### src/rtl/ic_irq_controller.sv
// ---------------------------------------------------------------------------
// ic_irq_controller
//
// Interrupt controller stage feeding the processor model. Rising edges on
// the interrupt sources are latched as pending. A software mask hides sources
// from arbitration without discarding them. The lowest-index unmasked pending
// source is presented to the processor with a hold-until-ack handshake. A
// request that is never acknowledged is withdrawn after TIMEOUT cycles, the
// sticky timeout_err flag is set, and the source is retried later.
//
// Optional feature (build macro IC_DROP_CNT_EN):
//   defined   - drop_cnt counts coalesced edges, meaning edges that land on
//               bits that are already pending. It saturates at 8'hFF.
//   undefined - drop_cnt is tied to 0 and no counter logic is built.
//
// Ports:
//   clk          in   clock
//   rst          in   asynchronous reset, active-high
//   irq_src      in   [NUM_IRQ] interrupt sources, synchronous, edge-sensitive
//   mask_wr      in   mask write strobe
//   mask_data    in   [NUM_IRQ] new mask value; a 1 disables that source
//   ack          in   one-cycle acknowledge from the processor
//   irq_out      out  interrupt request to the processor
//   irq_id_out   out  [ID_W] ID of the in-flight request
//   pending      out  [NUM_IRQ] pending register, shown without the mask
//   timeout_err  out  sticky flag, set when a request times out
//   drop_cnt     out  [8] coalesced-edge counter
// ---------------------------------------------------------------------------
module ic_irq_controller #(
    parameter int NUM_IRQ = 8,
    parameter int ID_W    = 3,
    parameter int TIMEOUT = 32
) (
    input  logic               clk,
    input  logic               rst,
    input  logic [NUM_IRQ-1:0] irq_src,
    input  logic               mask_wr,
    input  logic [NUM_IRQ-1:0] mask_data,
    input  logic               ack,
    output logic               irq_out,
    output logic [ID_W-1:0]    irq_id_out,
    output logic [NUM_IRQ-1:0] pending,
    output logic               timeout_err,
    output logic [7:0]         drop_cnt
);

    typedef enum logic {
        IDLE = 1'b0,
        REQ  = 1'b1
    } state_t;

    // The last REQ cycle is the one in which the counter reads TIMEOUT-1.
    localparam logic [7:0] TO_LAST = 8'(TIMEOUT - 1);

    state_t             state_q,       state_d;
    logic [NUM_IRQ-1:0] prev_q;
    logic [NUM_IRQ-1:0] pending_q,     pending_d;
    logic [NUM_IRQ-1:0] mask_q,        mask_d;
    logic               irq_out_q,     irq_out_d;
    logic [ID_W-1:0]    irq_id_q,      irq_id_d;
    logic [7:0]         cnt_q,         cnt_d;
    logic               timeout_err_q, timeout_err_d;

    logic [NUM_IRQ-1:0] edge_det;
    logic [NUM_IRQ-1:0] cand;
    logic [NUM_IRQ-1:0] clr;
    logic [ID_W-1:0]    winner;

`ifdef IC_DROP_CNT_EN
    logic [7:0] drop_cnt_q, drop_cnt_d;

    // Adds without wrapping. The counter holds at 8'hFF once it gets there.
    function automatic logic [7:0] sat_add8(input logic [7:0] a, input logic [3:0] b);
        logic [8:0] s;
        s = {1'b0, a} + {5'b0, b};
        return s[8] ? 8'hFF : s[7:0];
    endfunction
`endif

    always_comb begin
        edge_det = irq_src & ~prev_q;
        cand     = pending_q & ~mask_q;

        // Scan from the top down so that the lowest set index wins.
        winner = '0;
        for (int i = NUM_IRQ - 1; i >= 0; i--) begin
            if (cand[i]) begin
                winner = ID_W'(i);
            end
        end

        clr           = '0;
        state_d       = state_q;
        irq_out_d     = irq_out_q;
        irq_id_d      = irq_id_q;
        cnt_d         = cnt_q;
        timeout_err_d = timeout_err_q;
        mask_d        = mask_wr ? mask_data : mask_q;

        case (state_q)
            IDLE: begin
                if (|cand) begin
                    state_d   = REQ;
                    irq_out_d = 1'b1;
                    irq_id_d  = winner;
                    cnt_d     = '0;
                end
            end
            REQ: begin
                // The ack is checked first, so an ack in the final cycle
                // is not reported as a timeout.
                if (ack) begin
                    clr[irq_id_q] = 1'b1;
                    irq_out_d     = 1'b0;
                    state_d       = IDLE;
                end else if (cnt_q == TO_LAST) begin
                    irq_out_d     = 1'b0;
                    timeout_err_d = 1'b1;
                    state_d       = IDLE;
                end else begin
                    cnt_d = cnt_q + 8'd1;
                end
            end
            default: state_d = IDLE;
        endcase

        // A new edge is OR-ed in after the ack clear, so the new edge takes
        // priority and the bit stays pending.
        pending_d = (pending_q & ~clr) | edge_det;

`ifdef IC_DROP_CNT_EN
        drop_cnt_d = sat_add8(drop_cnt_q, 4'($countones(edge_det & pending_q)));
`endif
    end

    always_ff @(posedge clk or posedge rst) begin
        if (rst) begin
            state_q       <= IDLE;
            prev_q        <= '0;
            pending_q     <= '0;
            mask_q        <= '0;
            irq_out_q     <= 1'b0;
            irq_id_q      <= '0;
            cnt_q         <= '0;
            timeout_err_q <= 1'b0;
`ifdef IC_DROP_CNT_EN
            drop_cnt_q    <= '0;
`endif
        end else begin
            state_q       <= state_d;
            prev_q        <= irq_src;
            pending_q     <= pending_d;
            mask_q        <= mask_d;
            irq_out_q     <= irq_out_d;
            irq_id_q      <= irq_id_d;
            cnt_q         <= cnt_d;
            timeout_err_q <= timeout_err_d;
`ifdef IC_DROP_CNT_EN
            drop_cnt_q    <= drop_cnt_d;
`endif
        end
    end

    assign irq_out     = irq_out_q;
    assign irq_id_out  = irq_id_q;
    assign pending     = pending_q;
    assign timeout_err = timeout_err_q;
`ifdef IC_DROP_CNT_EN
    assign drop_cnt    = drop_cnt_q;
`else
    assign drop_cnt    = 8'd0;
`endif

endmodule

### config.mk
export PLATFORM = ihp-sg13g2
export DESIGN_NAME = ic_irq_controller
export DESIGN_NICKNAME = d
export VERILOG_FILES = /design/src/rtl/ic_irq_controller.sv
export SDC_FILE = /design/constraint.sdc
export NUM_CORES = 1
export LEC_CHECK = 0
export BUFFER_PORTS_ARGS = -buffer_cell sg13g2_buf_4
export CAP_MARGIN = 20
export CORE_ASPECT_RATIO = 1.1
export CORE_MARGIN = 24
export CORE_UTILIZATION = 38
export DETAILED_ROUTE_END_ITERATION = 16
export PLACE_DENSITY_LB_ADDON = 0.1
export SYNTH_ARGS = -nofsm -noshare
export SYNTH_HDL_FRONTEND = slang
export SYNTH_SLANG_ARGS = --single-unit
### constraint.sdc
create_clock -name clk -period 2.2 [get_ports clk]
set_clock_uncertainty 0.1 [all_clocks]
set_input_delay 0.22 -clock clk [delete_from_list [all_inputs] [get_ports clk]]
set_output_delay 0.22 -clock clk [all_outputs]
set_load 0.1 [all_outputs]
### ihp-sg13g2_excerpts/config.mk
# From ihp-sg13g2/config.mk (excerpt)
# A value set with ?= is a default, which the design's own settings replace.
export DONT_USE_CELLS += \
sg13g2_lgcp_1 \
sg13g2_sighold \
sg13g2_slgcp_1 \
sg13g2_dfrbp_2
export IO_PLACER_V ?= Metal2
export IO_PLACER_H ?= Metal3
export CORE_MARGIN ?= 17.5
export PLACE_DENSITY ?= 0.65
export MIN_ROUTING_LAYER    ?= Metal2
export MAX_ROUTING_LAYER    ?= Metal5
### ihp-sg13g2_excerpts/tech.lef
# From ihp-sg13g2/lef/sg13g2_tech.lef (excerpt)
LAYER Metal2
  TYPE ROUTING ;
  DIRECTION VERTICAL ;
  PITCH 0.48 ;
  WIDTH 0.20 ;
END Metal2
LAYER Metal3
  TYPE ROUTING ;
  DIRECTION HORIZONTAL ;
  PITCH 0.42 ;
  WIDTH 0.20 ;
END Metal3
LAYER Metal4
  TYPE ROUTING ;
  DIRECTION VERTICAL ;
  PITCH 0.48 ;
  WIDTH 0.20 ;
END Metal4
LAYER Metal5
  TYPE ROUTING ;
  DIRECTION HORIZONTAL ;
  PITCH 0.42 ;
  WIDTH 0.20 ;
END Metal5
# From ihp-sg13g2/lef/sg13g2_stdcell.lef (excerpt)
SITE CoreSite
  CLASS CORE ;
  SIZE 0.48 BY 3.78 ;
END CoreSite
### ihp-sg13g2_excerpts/setRC.tcl
# From ihp-sg13g2/setRC.tcl (excerpt)
# kohm/um and pF/um, for estimates until the routed wires are extracted.
set_layer_rc -layer Metal2 -resistance 2.53519E-03 -capacitance 1.69121E-04
set_layer_rc -layer Metal3 -resistance 1.54329E-03 -capacitance 1.82832E-04
set_layer_rc -layer Metal4 -resistance 6.31424E-04 -capacitance 1.66454E-04
set_layer_rc -layer Metal5 -resistance 6.84051E-04 -capacitance 8.57431E-05
set_wire_rc -signal -resistance 2.07259E-03 -capacitance 1.73072E-04
set_wire_rc -clock -resistance 2.48603E-03 -capacitance 1.44812E-04
### ihp-sg13g2_excerpts/cells.lib
/* Excerpt of the cell library that the flow read, with its values unchanged. It holds, for a
   selection of cell families, the type with the most instances after synthesis of run 1. It also
   covers part of the worst setup path after synthesis of run 1. Delay tables are given for some
   arcs of that path, cut to the rows and columns near its slews and loads. Where several tables fit
   an arc's edges, the slowest sets its delay; tables that set no delay on this path are left out.
   The other tables are samples, cut to their first index points. Everything else is left out. */
/* ihp-sg13g2/lib/sg13g2_stdcell_typ_1p20V_25C.lib */
library (sg13g2_stdcell_typ_1p20V_25C) {
  delay_model : table_lookup;
  capacitive_load_unit (1,pf);
  leakage_power_unit : "1pW";
  time_unit : "1ns";
  voltage_unit : "1V";
  nom_temperature : 25;
  nom_voltage : 1.2;
  operating_conditions (sg13g2_stdcell_typ_1p20V_25C) {
    process : 1;
    temperature : 25;
    voltage : 1.2;
  }
  lu_table_template (TIMING_DELAY_7x7ds1) {
    variable_1 : input_net_transition;
    variable_2 : total_output_net_capacitance;
  }
  power_lut_template (passive_POWER_7x1ds1) {
    variable_1 : input_transition_time;
  }
  cell (sg13g2_a21oi_2) {
    area : 14.5152;
    pin (Y) {
      direction : "output";
      function : "!((A1*A2)+B1)";
      timing () {
        related_pin : "A1";
        timing_sense : negative_unate;
        timing_type : combinational;
        cell_rise (TIMING_DELAY_7x7ds1) {
          index_1 ("0.0186, 0.0966");
          index_2 ("0.001, 0.0468");
          values ( \
            "0.0426892, 0.17852", \
            "0.0672979, 0.210893" \
          );
        }
      }
    }
    pin (A1) {
      direction : "input";
      capacitance : 0.00581304;
    }
    pin (A2) {
      direction : "input";
      capacitance : 0.00608028;
    }
    pin (B1) {
      direction : "input";
      capacitance : 0.00564011;
    }
  }
  cell (sg13g2_dfrbpq_1) {
    area : 48.9888;
    cell_leakage_power : 510.516;
    pin (Q) {
      direction : "output";
      function : "IQ";
      timing () {
        related_pin : "CLK";
        timing_sense : non_unate;
        timing_type : rising_edge;
        cell_rise (TIMING_DELAY_7x7ds1) {
          index_1 ("0.0186, 0.0966");
          index_2 ("0.0648, 0.108");
          values ( \
            "0.336742, 0.456284", \
            "0.374646, 0.494267" \
          );
        }
      }
    }
    pin (CLK) {
      direction : "input";
      capacitance : 0.00276968;
      internal_power () {
        rise_power (passive_POWER_7x1ds1) {
          index_1 ("0.0186, 0.0966");
          values ( \
            "0.0110468, 0.0106605" \
          );
        }
      }
    }
    pin (D) {
      direction : "input";
      capacitance : 0.00141962;
    }
    pin (RESET_B) {
      direction : "input";
      capacitance : 0.00508666;
    }
    ff (IQ,IQN) {
      clear : "RESET_B'";
      clocked_on : "CLK";
      next_state : "D";
    }
  }
  cell (sg13g2_inv_1) {
    area : 5.4432;
    cell_leakage_power : 63.0032;
    pin (Y) {
      direction : "output";
      function : "!(A)";
    }
    pin (A) {
      direction : "input";
      capacitance : 0.00286745;
    }
  }
  cell (sg13g2_mux2_2) {
    area : 19.9584;
    pin (X) {
      direction : "output";
      function : "(!S*A0)+(S*A1)";
      timing () {
        related_pin : "S";
        timing_sense : negative_unate;
        timing_type : combinational;
        when : "(A0 * !A1)";
        cell_fall (TIMING_DELAY_7x7ds1) {
          index_1 ("0.0186, 0.0966, 0.174, 0.3294");
          index_2 ("0.001, 0.0468");
          values ( \
            "0.15996, 0.238554", \
            "0.193317, 0.272163", \
            "0.214624, 0.293276", \
            "0.245266, 0.323874" \
          );
        }
      }
    }
    pin (A0) {
      direction : "input";
      capacitance : 0.00277208;
    }
    pin (A1) {
      direction : "input";
      capacitance : 0.00287527;
    }
    pin (S) {
      direction : "input";
      capacitance : 0.00504218;
    }
  }
  cell (sg13g2_nor2_1) {
    area : 7.2576;
    cell_leakage_power : 82.9235;
    pin (Y) {
      direction : "output";
      function : "!(A+B)";
    }
    pin (A) {
      direction : "input";
      capacitance : 0.00304068;
    }
    pin (B) {
      direction : "input";
      capacitance : 0.00291906;
    }
  }
  cell (sg13g2_nor4_2) {
    area : 21.7728;
    pin (Y) {
      direction : "output";
      function : "!(A+B+C+D)";
      timing () {
        related_pin : "D";
        timing_sense : negative_unate;
        timing_type : combinational;
        cell_fall (TIMING_DELAY_7x7ds1) {
          index_1 ("0.0966, 0.174");
          index_2 ("0.001, 0.0468");
          values ( \
            "0.047281, 0.122949", \
            "0.0596324, 0.158041" \
          );
        }
      }
    }
    pin (A) {
      direction : "input";
      capacitance : 0.00575888;
    }
    pin (B) {
      direction : "input";
      capacitance : 0.00571716;
    }
    pin (C) {
      direction : "input";
      capacitance : 0.00567206;
    }
    pin (D) {
      direction : "input";
      capacitance : 0.00553397;
    }
  }
  cell (sg13g2_o21ai_1) {
    area : 9.072;
    cell_leakage_power : 126.64;
    pin (Y) {
      direction : "output";
      function : "!((A1+A2)*B1)";
    }
    pin (A1) {
      direction : "input";
      capacitance : 0.00337155;
    }
    pin (A2) {
      direction : "input";
      capacitance : 0.0033406;
    }
    pin (B1) {
      direction : "input";
      capacitance : 0.00320963;
    }
  }
}
# [The excerpt's cells in the synthesized netlist of run 1]
[synth_cell_usage] lib_cell="dfrbpq_1" n=38 area_um2=1861.6
[synth_cell_usage] lib_cell="o21ai_1" n=26 area_um2=235.9
[synth_cell_usage] lib_cell="inv_1" n=15 area_um2=81.6
[synth_cell_usage] lib_cell="nor2_1" n=14 area_um2=101.6
[synth_cell_usage] lib_cell="nor4_2" n=3 area_um2=65.3
[synth_cell_usage] lib_cell="a21oi_2" n=2 area_um2=29.0
[synth_cell_usage] lib_cell="mux2_2" n=1 area_um2=20.0
[synth_cell_usage] lib_cell="other types (22)" n=66 area_um2=733.0
[synth_cell_usage] lib_cell="total" n=165 area_um2=3128.0

# [Cell delays on the worst setup path before layout of run 1]
# Ideal clock, no wire load.
[synth_path_start] kind="flip-flop to flip-flop" launch_clock_arrival_ns=0.0000
[synth_path_arcs] lib_cell="dfrbpq_1" arc="CLK -> Q" edge_in_out="rise -> rise" in_slew_ns=0.0000 fanout=3 load_cap_pF=0.1056 arc_delay_ns=0.4406 out_arrival_ns=0.4406
[synth_path_arcs] lib_cell="nor2b_1" arc="B_N -> Y" edge_in_out="rise -> rise" in_slew_ns=0.4326 fanout=4 load_cap_pF=0.0146 arc_delay_ns=0.2529 out_arrival_ns=0.6935
[synth_path_arcs] lib_cell="nor4_2" arc="D -> Y" edge_in_out="rise -> fall" in_slew_ns=0.1404 fanout=2 load_cap_pF=0.0087 arc_delay_ns=0.0692 out_arrival_ns=0.7627
[synth_path_arcs] lib_cell="a21oi_2" arc="A1 -> Y" edge_in_out="fall -> rise" in_slew_ns=0.0462 fanout=10 load_cap_pF=0.0317 arc_delay_ns=0.1442 out_arrival_ns=0.9069
[synth_path_arcs] lib_cell="mux2_2" arc="S -> X" edge_in_out="rise -> fall" in_slew_ns=0.1565 fanout=1 load_cap_pF=0.0014 arc_delay_ns=0.2106 out_arrival_ns=1.1175
[synth_capture] t_arrival_ns=1.1175 required_time_ns=1.9726 slack_ns=0.8551

==> impl_results.md, run 1 <==
- Status: finished, final reports clean
- Worst path required time: between 2000 and 2500 ps
- Vias in the first global route: approximately 1400
- Ys flop type: dfrbpq_1
- Num CTS Buffers: 9
- DR iter-0 viols: 65
- Clock transition at path regs: 40 ps
- Number of post-CTS setup repair buffers: 0
- Post-Synthesis Cells: about 170
- IO buf count: 32
- Die W: between 100 and 150 um
- Hold Slack: around 90 ps
- Syn_area_per_cell: roughly 19 um^2
- Area of the multi-input gates: 1100 um^2
- Register Area: 1860 um^2
- Synth top area cells: dfrbpq_1, o21ai_1, mux2_1
- Arrival @ worst endpoint: 1280 ps
- CTS resizes: 0
- Area grow syn2layout: 24.3%
- First-pass GRT wire length: 9020 um
- P_leak: 272 nW
- Fillcell total: 449
- CTS root buf: buf_4
- Final ANT Viol Nets: 0
- DP HPWL: 4550 um
- Synth area leader: dfrbpq_1
- Worst setup EP type: flip-flop
- Clock latency on the worst-skew pair: 230 ps
- Largest fanout on the critical path: 7
- Largest net degree at the start of global routing: 9
- Number of synthesized register bits: 38
- Final period util: 0.580
- FMAX: roughly 0.78 GHz
- Die height: between 100 and 150 um
- Worst path slowest cell: dfrbpq_1
- Placed cell areas: approximately 3600 um^2
- Final worst path period need: 1270 ps
- Antenna diodes: 0
- Final Setup Violations: 0
- CTS tree: built
- Initial antenna violation count: 0
- Final Max Slew Viols: 0
- Pwr dens: 575 nW/um^2
- Worst IR Drop VDD: 5960 uV
- CTS sink count: 38
- Slew @ Worst Pin: a little under 300 ps
- I/O pin count: 41
- FP Rows: 24
- Most common cell in the netlist: dfrbpq_1
- Seq/Total Area, Yosys: 0.595
- DIE AREA: a little under 20000 um^2
- Max incr delay on CP: 240 ps
- Startpoint Class: flip-flop
- Final nets: 240
- Starting Density: 0.399
- Clock tree buffer depth: 2
- Yosys cell types: 29
- Int Power: 1.49 mW
- Unrepaired setup endpoints after global routing: no
- Final Hold Violating Endpoints: 0
- Max-fanout violation count: 0
- First-pass DRT Iterations: 4
- Wire length per cell: 26.3 um
- Drt total wl: between 5000 and 6000 um
- Yosys Warn Count: 1
- Worst slew margin: 0.885
- Sw power: 0.747 mW
- DRC viols: 0
- Gr ovfl total: 0
- Sw frac: 0.334
- Clock power share: 0.137
- Max cap viols: 0
- Post-route cell area: 3890 um^2
- Setup TNS: 0 ps
- Worst hold path type: in2reg
- Synth cell count leaders: dfrbpq_1, o21ai_1, inv_1
- Vias per inst: around 5.7
- CP Class: reg2reg
- Htree depth: 3
- Comb power frac: 0.338
- Critical-path cell list: buf_1 > nor2b_2 > nand2_1 > nor3_1 > xnor2_1 > nor2_1
- Top-area cell type share of the netlist area: 0.595
- GRT Resource Usage Total: 0.0447
- Ratio of cells with drive above 1 in the final layout: 0.255
- Gpl congestion: ~0.5
- Core area: about 7800 um^2
- Sequential power share: 0.524
- Tapcells: 0
- Mapped cell area: around 3100 um^2
- Vias: 1254
==> critical path: cells and delay by family, from the launching register on <==
family / cells / cell delay (ps)
xor gates and xnor gates: 1 / 120
and+or+nand+nor: 4 / 520
DFF: 1 / 240
buffers and inverters: 1 / 170
==> power groups by stage <==
stage	Sequential [mW]	Combinational [mW]	Clock, mW
2_1_floorplan	1.45	0.285	0
3_3_place_gp	1.18	0.747	0
3_5_place_dp	1.18	0.749	0
4_1_cts	1.17	0.761	0.317
5_1_grt	1.19	0.808	0.345
6_report	1.17	0.756	0.306
==> routing by layer <==
layer	vias up	track usage	wire length [um]
Metal3	8	0.0721	2690
Metal2	560	0.111	3070
Metal5	-	0	0
Metal4	0	0	32
Metal1	686	-	-
==> cell families (layout without fill, tap and decap cells) <==
logic type	count (synthesis)	in the layout	share of synthesized area
AOI/OAI and AO/OA	37	37	0.116
xor gates and xnor gates	2	2	0.00928
buffers and inverters	25	73	0.0516
DFF	38	38	0.595
muxes	9	9	0.0528
other	1	8	0.00232
and+or+nand+nor	53	53	0.173
==> final cells by class <==
cell class,instances,area share
Timing Repair Buffer,47,0.167
Multi-Input combinational cell,101,0.282
Clock inverter,2,0.00280
Clock buffer,9,0.0336
Sequential cell,38,0.479
Inverter,15,0.0210
Tie cell,8,0.0149
==> placed cells by master, fill, tap and decap left out, types with 5 or more instances in the layout <==
master,count
buf_1,6
dfrbpq_1,38
buf_4,41
o21ai_1,26
nor2_1,14
nand2b_1,5
mux2_1,8
tielo,8
inv_1,17
nor2b_2,7
dlygate4sd3_1,8
a21oi_1,5
==> final timing paths <==
check | from | to | slack (ps) | cells after the start
setup / recovery | state_q | cnt_q[4] | 930 | 6
hold / removal | mask_data[4] | mask_q[4] | 90 | 2
setup reg to reg | state_q | cnt_q[4] | 930 | 6
hold reg to reg | prev_q[3] | pending[3] | 160 | 1
max in group asynchronous | rst | cnt_q[5] | 1240 | 4
min in group asynchronous | rst | prev_q[1] | 220 | 2
==> through the flow <==
step / setup WS [ps] / power (mW) / utilization / instances
floorplan: 855 / 1.73 / - / 172
global placement: 946 / 1.93 / 0.461 / 201
detailed placement: 920 / 1.93 / 0.461 / 201
CTS: 907 / 2.25 / 0.496 / 220
global route: 773 / 2.34 / 0.496 / 220
finish: 925 / 2.23 / 0.496 / 220
==> sequential cells by signal, indices dropped and copies added (netlist names) <==
name         flops
cnt_q            8
irq_id_out       3
irq_out          1
mask_q           8
pending          8
prev_q           8
state_q          1
timeout_err      1
==> repair_timing <==
action                     CTS  global route
setup endpoints to repair    0             0
hold buffers                 8             0
hold endpoints to repair     8             0
Power figures use the tool's default switching activity.
==> run 2: changes to the inputs <==
==> constraint.sdc (replaced) <==
create_clock -name clk -period 1.2 [get_ports clk]
set_clock_uncertainty 0.1 [all_clocks]
set_input_delay 0.12 -clock clk [delete_from_list [all_inputs] [get_ports clk]]
set_output_delay 0.12 -clock clk [all_outputs]
set_load 0.1 [all_outputs]
==> run 2 against run 1 <==
Against the previous run:
- cell count up 7.3%
- non-clock buffer count grew 11
- setup slack got worse by 870 ps
- routed wire length rose by 5.4%
- clock power is 100% higher
- via count grew 6.1%
- total power rose by 89%
- count of clock-buffer cells in the layout rose by 5
- register-to-register slack got worse by 870 ps
- critical path depth shrank 1
- sequential share of layout area shrank 2.3 points
- worst hold slack got worse by 42 ps
- critical endpoint is now cnt_q[7]
==> impl_results.md, run 2 (synthesized netlist as in run 1, its figures left out) <==
- Status: finished, final reports clean
- I/O pin count: 41
- Sw frac: 0.332
- Starting Density: 0.399
- Most frequent cells in the layout: buf_4, dfrbpq_1, o21ai_1
- Arrival @ worst endpoint: 1150 ps
- DR iter-0 viols: 91
- Worst Hold Path EP: cnt_q[0]
- Setup ws final: 55.9 ps
- Pwr dens: 1020 nW/um^2
- DRC viols: 0
- FP Rows: 24
- Final ANT Viol Nets: 0
- Clock tree buffer depth: 2
- Tapcells: 0
- Reg2Reg Setup Slack: 60 ps
- Max incr delay on CP: 230 ps
- Worst setup EP type: flip-flop
- Gpl congestion: between 0.5 and 0.6
- CP Class: reg2reg
- R2R Path End: cnt_q[7]
- Clock power share: 0.146
- Antenna diodes: 0
- Comb power frac: 0.337
- Ratio of cells with drive above 1 in the final layout: 0.288
- Area grow syn2layout: 31.7%
- First-pass DRT Iterations: 4
- Max cap viols: 0
- Largest net degree at the start of global routing: 9
- Final nets: 251
- CTS root buf: buf_4
- Critical-path cell list: nand2_2 > nor4_2 > a21oi_2 > o21ai_1 > a21o_1
- Max-fanout violation count: 0
- Post-route cell area: ~4100 um^2
- Placed cell areas: 3660 um^2
- Sw power: roughly 1.4 mW
- Core area: ~7800 um^2
- DIE AREA: 19300 um^2
- Worst hold path type: in2reg
- P_leak: 261 nW
- CTS sink count: 38
- Hold Path Stages: 4
- Final Setup Violations: 0
- IO buf count: 32
- Drt total wl: 6100 um
- Initial antenna violation count: 0
- Vias in the first global route: 1443
- Gr ovfl total: 0
- Slew @ Worst Pin: 233 ps
- Final worst path period need: 1140 ps
- Startpoint Class: flip-flop
- Clock transition at path regs: 40 ps
- Num CTS Buffers: 9
- GRT Resource Usage Total: 0.0471
- Vias per inst: 5.64
- First-pass GRT wire length: approximately 9600 um
- Worst path required time: between 1000 and 1500 ps
- Final Hold Violating Endpoints: 0
- Hold Slack: 46.7 ps
- Int Power: 2.81 mW
- Worst slew margin: 0.907
- R2R depth: 5
- Worst R2R Start: cnt_q[4]
- Htree depth: 3
- HP Start: ack
- Fin util: 0.525
- FMAX: 0.874 GHz
- CTS tree: built
- Die height: 143 um
- Worst IR Drop VDD: 13000 uV
- Most common cell after layout, fill and taps aside: buf_4
- Largest fanout on the critical path: 4
- DP HPWL: 4640 um
- Sequential power share: 0.516
- Die W: around 130 um
- Place WS: 41.8 ps
- Worst path slowest cell: dfrbpq_1
- Vias: 1331
- Final period util: 0.953
- Clock latency on the worst-skew pair: approximately 230 ps
- Final Max Slew Viols: 0
- Wire length per cell: approximately 26 um
==> run 2: stage by stage <==
step / TNS (ps) / power, mW / std cells
floorplan: 0 / 3.19 / 172
global placement: 0 / 3.56 / 201
detailed placement: 0 / 3.58 / 201
CTS: 0 / 4.24 / 233
global route: -13.4 / 4.42 / 236
finish: 0 / 4.22 / 236
==> run 2: power by group through the flow <==
stage	Clock, mW	Combinational (mW)	Sequential [mW]
after floorplan	0	0.517	2.67
after global placement	0	1.38	2.19
after detailed placement	0	1.38	2.20
after CTS	0.638	1.42	2.18
after global routing	0.699	1.51	2.21
final	0.617	1.42	2.18
==> run 2: repair_timing <==
| action | in CTS | in global routing |
|---|---|---|
| hold buffers | 16 | 0 |
| setup buffers | 0 | 3 |
| endpoints found under the hold margin | 24 | 0 |
| resized for setup | 0 | 1 |
| setup endpoints to repair | 0 | 5 |
==> run 2: metal layers <==
layer / routed length, um / up-vias / GRT usage
Metal2: 3220 / 603 / 0.115
Metal1: - / 712 / -
Metal3: 2820 / 16 / 0.0772
Metal5: 0 / - / 0
Metal4: 63 / 0 / 0
==> run 2: how the worst max path moves through the flow <==
stage | cells past startpoint | end | from | slack, ps
after floorplan | 5 | cnt_q[6] | pending[4] | 10
after global routing | 5 | cnt_q[7] | cnt_q[4] | -7
after CTS | 5 | cnt_q[7] | cnt_q[3] | 10
final | 5 | cnt_q[7] | cnt_q[4] | 60
after global placement | 5 | cnt_q[7] | cnt_q[3] | 40
after detailed placement | 5 | cnt_q[7] | cnt_q[3] | 40
==> run 2: critical path, delay by kind of cell (launching register included) <==
kind / cells / cell delay, ps
AO/OA/AOI/OAI: 3 / 390
flip-flops: 1 / 230
AND/OR/NAND/NOR: 2 / 300
==> run 2: cell type report <==
type	instances	area, um^2
flip-flops and latches	38	1880
clock inverters	2	10.9
repair buffers	58	826
tie cells	8	58.1
inverters	15	81.6
fillers	441	3720
multi-input cells	101	1100
clock buffers	14	167
==> run 3: changes to the inputs <==
--- a/config.mk
+++ b/config.mk
@@ -8,7 +8,7 @@
 export BUFFER_PORTS_ARGS = -buffer_cell sg13g2_buf_4
 export CAP_MARGIN = 20
 export CORE_ASPECT_RATIO = 1.1
-export CORE_MARGIN = 24
+export CORE_MARGIN = 20
 export CORE_UTILIZATION = 38
 export DETAILED_ROUTE_END_ITERATION = 16
 export PLACE_DENSITY_LB_ADDON = 0.1
==> constraint.sdc (replaced) <==
create_clock -name clk -period 1.3 [get_ports clk]
set_clock_uncertainty 0.1 [all_clocks]
set_input_delay 0.13 -clock clk [delete_from_list [all_inputs] [get_ports clk]]
set_output_delay 0.13 -clock clk [all_outputs]
set_load 0.1 [all_outputs]
==> run 3 against run 2 <==
Against the previous run:
- count of clock-buffer cells in the layout shrank 1
- critical path depth is the same
- cell count shrank 1.3%
- first-iteration DRC count shrank 35%
- worst hold slack gained 1.3 ps
- largest power group unchanged
==> impl_results.md, run 3 (synthesized netlist as in run 1, its figures left out) <==
- Die height: between 100 and 150 um
- Fillcell total: 436
- CTS sink count: 38
- DR iter-0 viols: 59
- Number of post-CTS setup repair buffers: 0
- Largest net degree at the start of global routing: 9
- Worst R2R Start: cnt_q[4]
- Vias in the first global route: about 1500
- Wire length per cell: roughly 24 um
- GRT Resource Usage Total: 0.0492
- Num CTS Buffers: 9
- FP Rows: 24
- Worst hold path type: in2reg
- Initial antenna violation count: 0
- Vias: 1282
- Final Max Slew Viols: 0
- Status: finished, final reports clean
- Crit. Startpoint: cnt_q[4]
- Most common cell after layout, fill and taps aside: buf_4
- Final worst path period need: 1170 ps
- Clock transition at path regs: 40 ps
- Pwr dens: 947 nW/um^2
- Most frequent cells in the layout: buf_4, dfrbpq_1, o21ai_1
- CTS resizes: 0
- Max-fanout violation count: 0
- Hold-fix buffers, CTS: 14
- Slew @ Worst Pin: 259 ps
- Unrepaired setup endpoints after global routing: no
- CTS root buf: buf_4
- Tapcells: 0
- Gpl congestion: 0.518
- Final Hold Violating Endpoints: 0
- IO buf count: 32
- Worst path required time: 1310 ps
- DRC viols: 0
- CP Class: reg2reg
- First-pass GRT wire length: 8980 um
- Vias per inst: 5.50
- Starting Density: 0.401
- Final ANT Viol Nets: 0
- Drt total wl: 5670 um
- DIE AREA: around 17000 um^2
- Final period util: 0.901
- Startpoint Class: flip-flop
- P_leak: 260 nW
- Area grow syn2layout: 30.2%
- FMAX: around 0.85 GHz
- Die W: 127 um
- CTS tree: built
- Ratio of cells with drive above 1 in the final layout: 0.283
- Tot Pwr: about 3.9 mW
- Arrival @ worst endpoint: 1180 ps
- Worst setup EP type: flip-flop
- DP HPWL: 4390 um
- Gr ovfl total: 0
- Antenna diodes: 0
- First-pass DRT Iterations: 4
- Htree depth: 3
- Final nets: 249
- Worst slew margin: 0.897
- Final Setup Violations: 0
- HP Start: mask_wr
- Worst IR Drop VDD: 9830 uV
- Core area: 7790 um^2
- Largest fanout on the critical path: 5
- Clock tree buffer depth: 2
- I/O pin count: between 40 and 50
- Max cap viols: 0
- Setup TNS: 0 ps
- Clock latency on the worst-skew pair: 220 ps
## run 3: changes by cell type in the layout (fill, tap and decap cells not counted), sizes merged
cell,before,now
buf,56,53
## run 3: path summary, 6_finish.rpt
check | endpoint | slack [ps] | depth (start not counted)
min in group asynchronous | irq_id_out[2] | 130 | 2
setup / recovery | cnt_q[7] | 130 | 5
hold / removal | mask_q[4] | 50 | 2
setup reg to reg | cnt_q[7] | 130 | 5
max in group asynchronous | cnt_q[7] | 630 | 4
hold reg to reg | pending[0] | 160 | 1
## run 3: layer usage
metal / global-route usage / routed length [um] / vias up
Metal2: 0.116 / 2870 / 567
Metal5: 0 / 0 / -
Metal1: - / - / 711
Metal4: 0.000848 / 50 / 0
Metal3: 0.0839 / 2750 / 4
## run 3: through the flow
| step | hold WS (ps) | instance area, um^2 | worst slack, ps | cells | utilization |
|---|---|---|---|---|---|
| floorplan | 62.2 | 3190 | 111 | 172 | - |
| global placement | 125 | 3640 | 146 | 202 | 0.467 |
| detailed placement | 125 | 3640 | 140 | 202 | 0.467 |
| CTS | 1.23 | 4040 | 125 | 231 | 0.518 |
| global route | 39.4 | 4070 | 20.5 | 233 | 0.523 |
| finish | 48.0 | 4070 | 129 | 233 | 0.523 |
## run 3: worst max-delay path: stages (launching register included)
cell      delay (ps)
dfrbpq_1         240
nand2_2          100
nor4_2           220
a21oi_2          150
o21ai_1          120
a21o_1           120
## run 3: final cells by class
cell class / count / area (um^2) / share of cell area
Clock inverter: 2 / 10.9 / 0.00267
Timing Repair Buffer: 56 / 789 / 0.194
Tie cell: 8 / 58.1 / 0.0143
Clock buffer: 13 / 160 / 0.0392
Inverter: 15 / 81.6 / 0.0200
Sequential cell: 38 / 1880 / 0.461
Multi-Input combinational cell: 101 / 1100 / 0.269
## run 3: where the power goes
part | total, mW | switching [mW] | internal, mW
Clock | 0.568 | 0.276 | 0.293
Sequential | 2.00 | 0.138 | 1.86
Combinational | 1.29 | 0.862 | 0.431
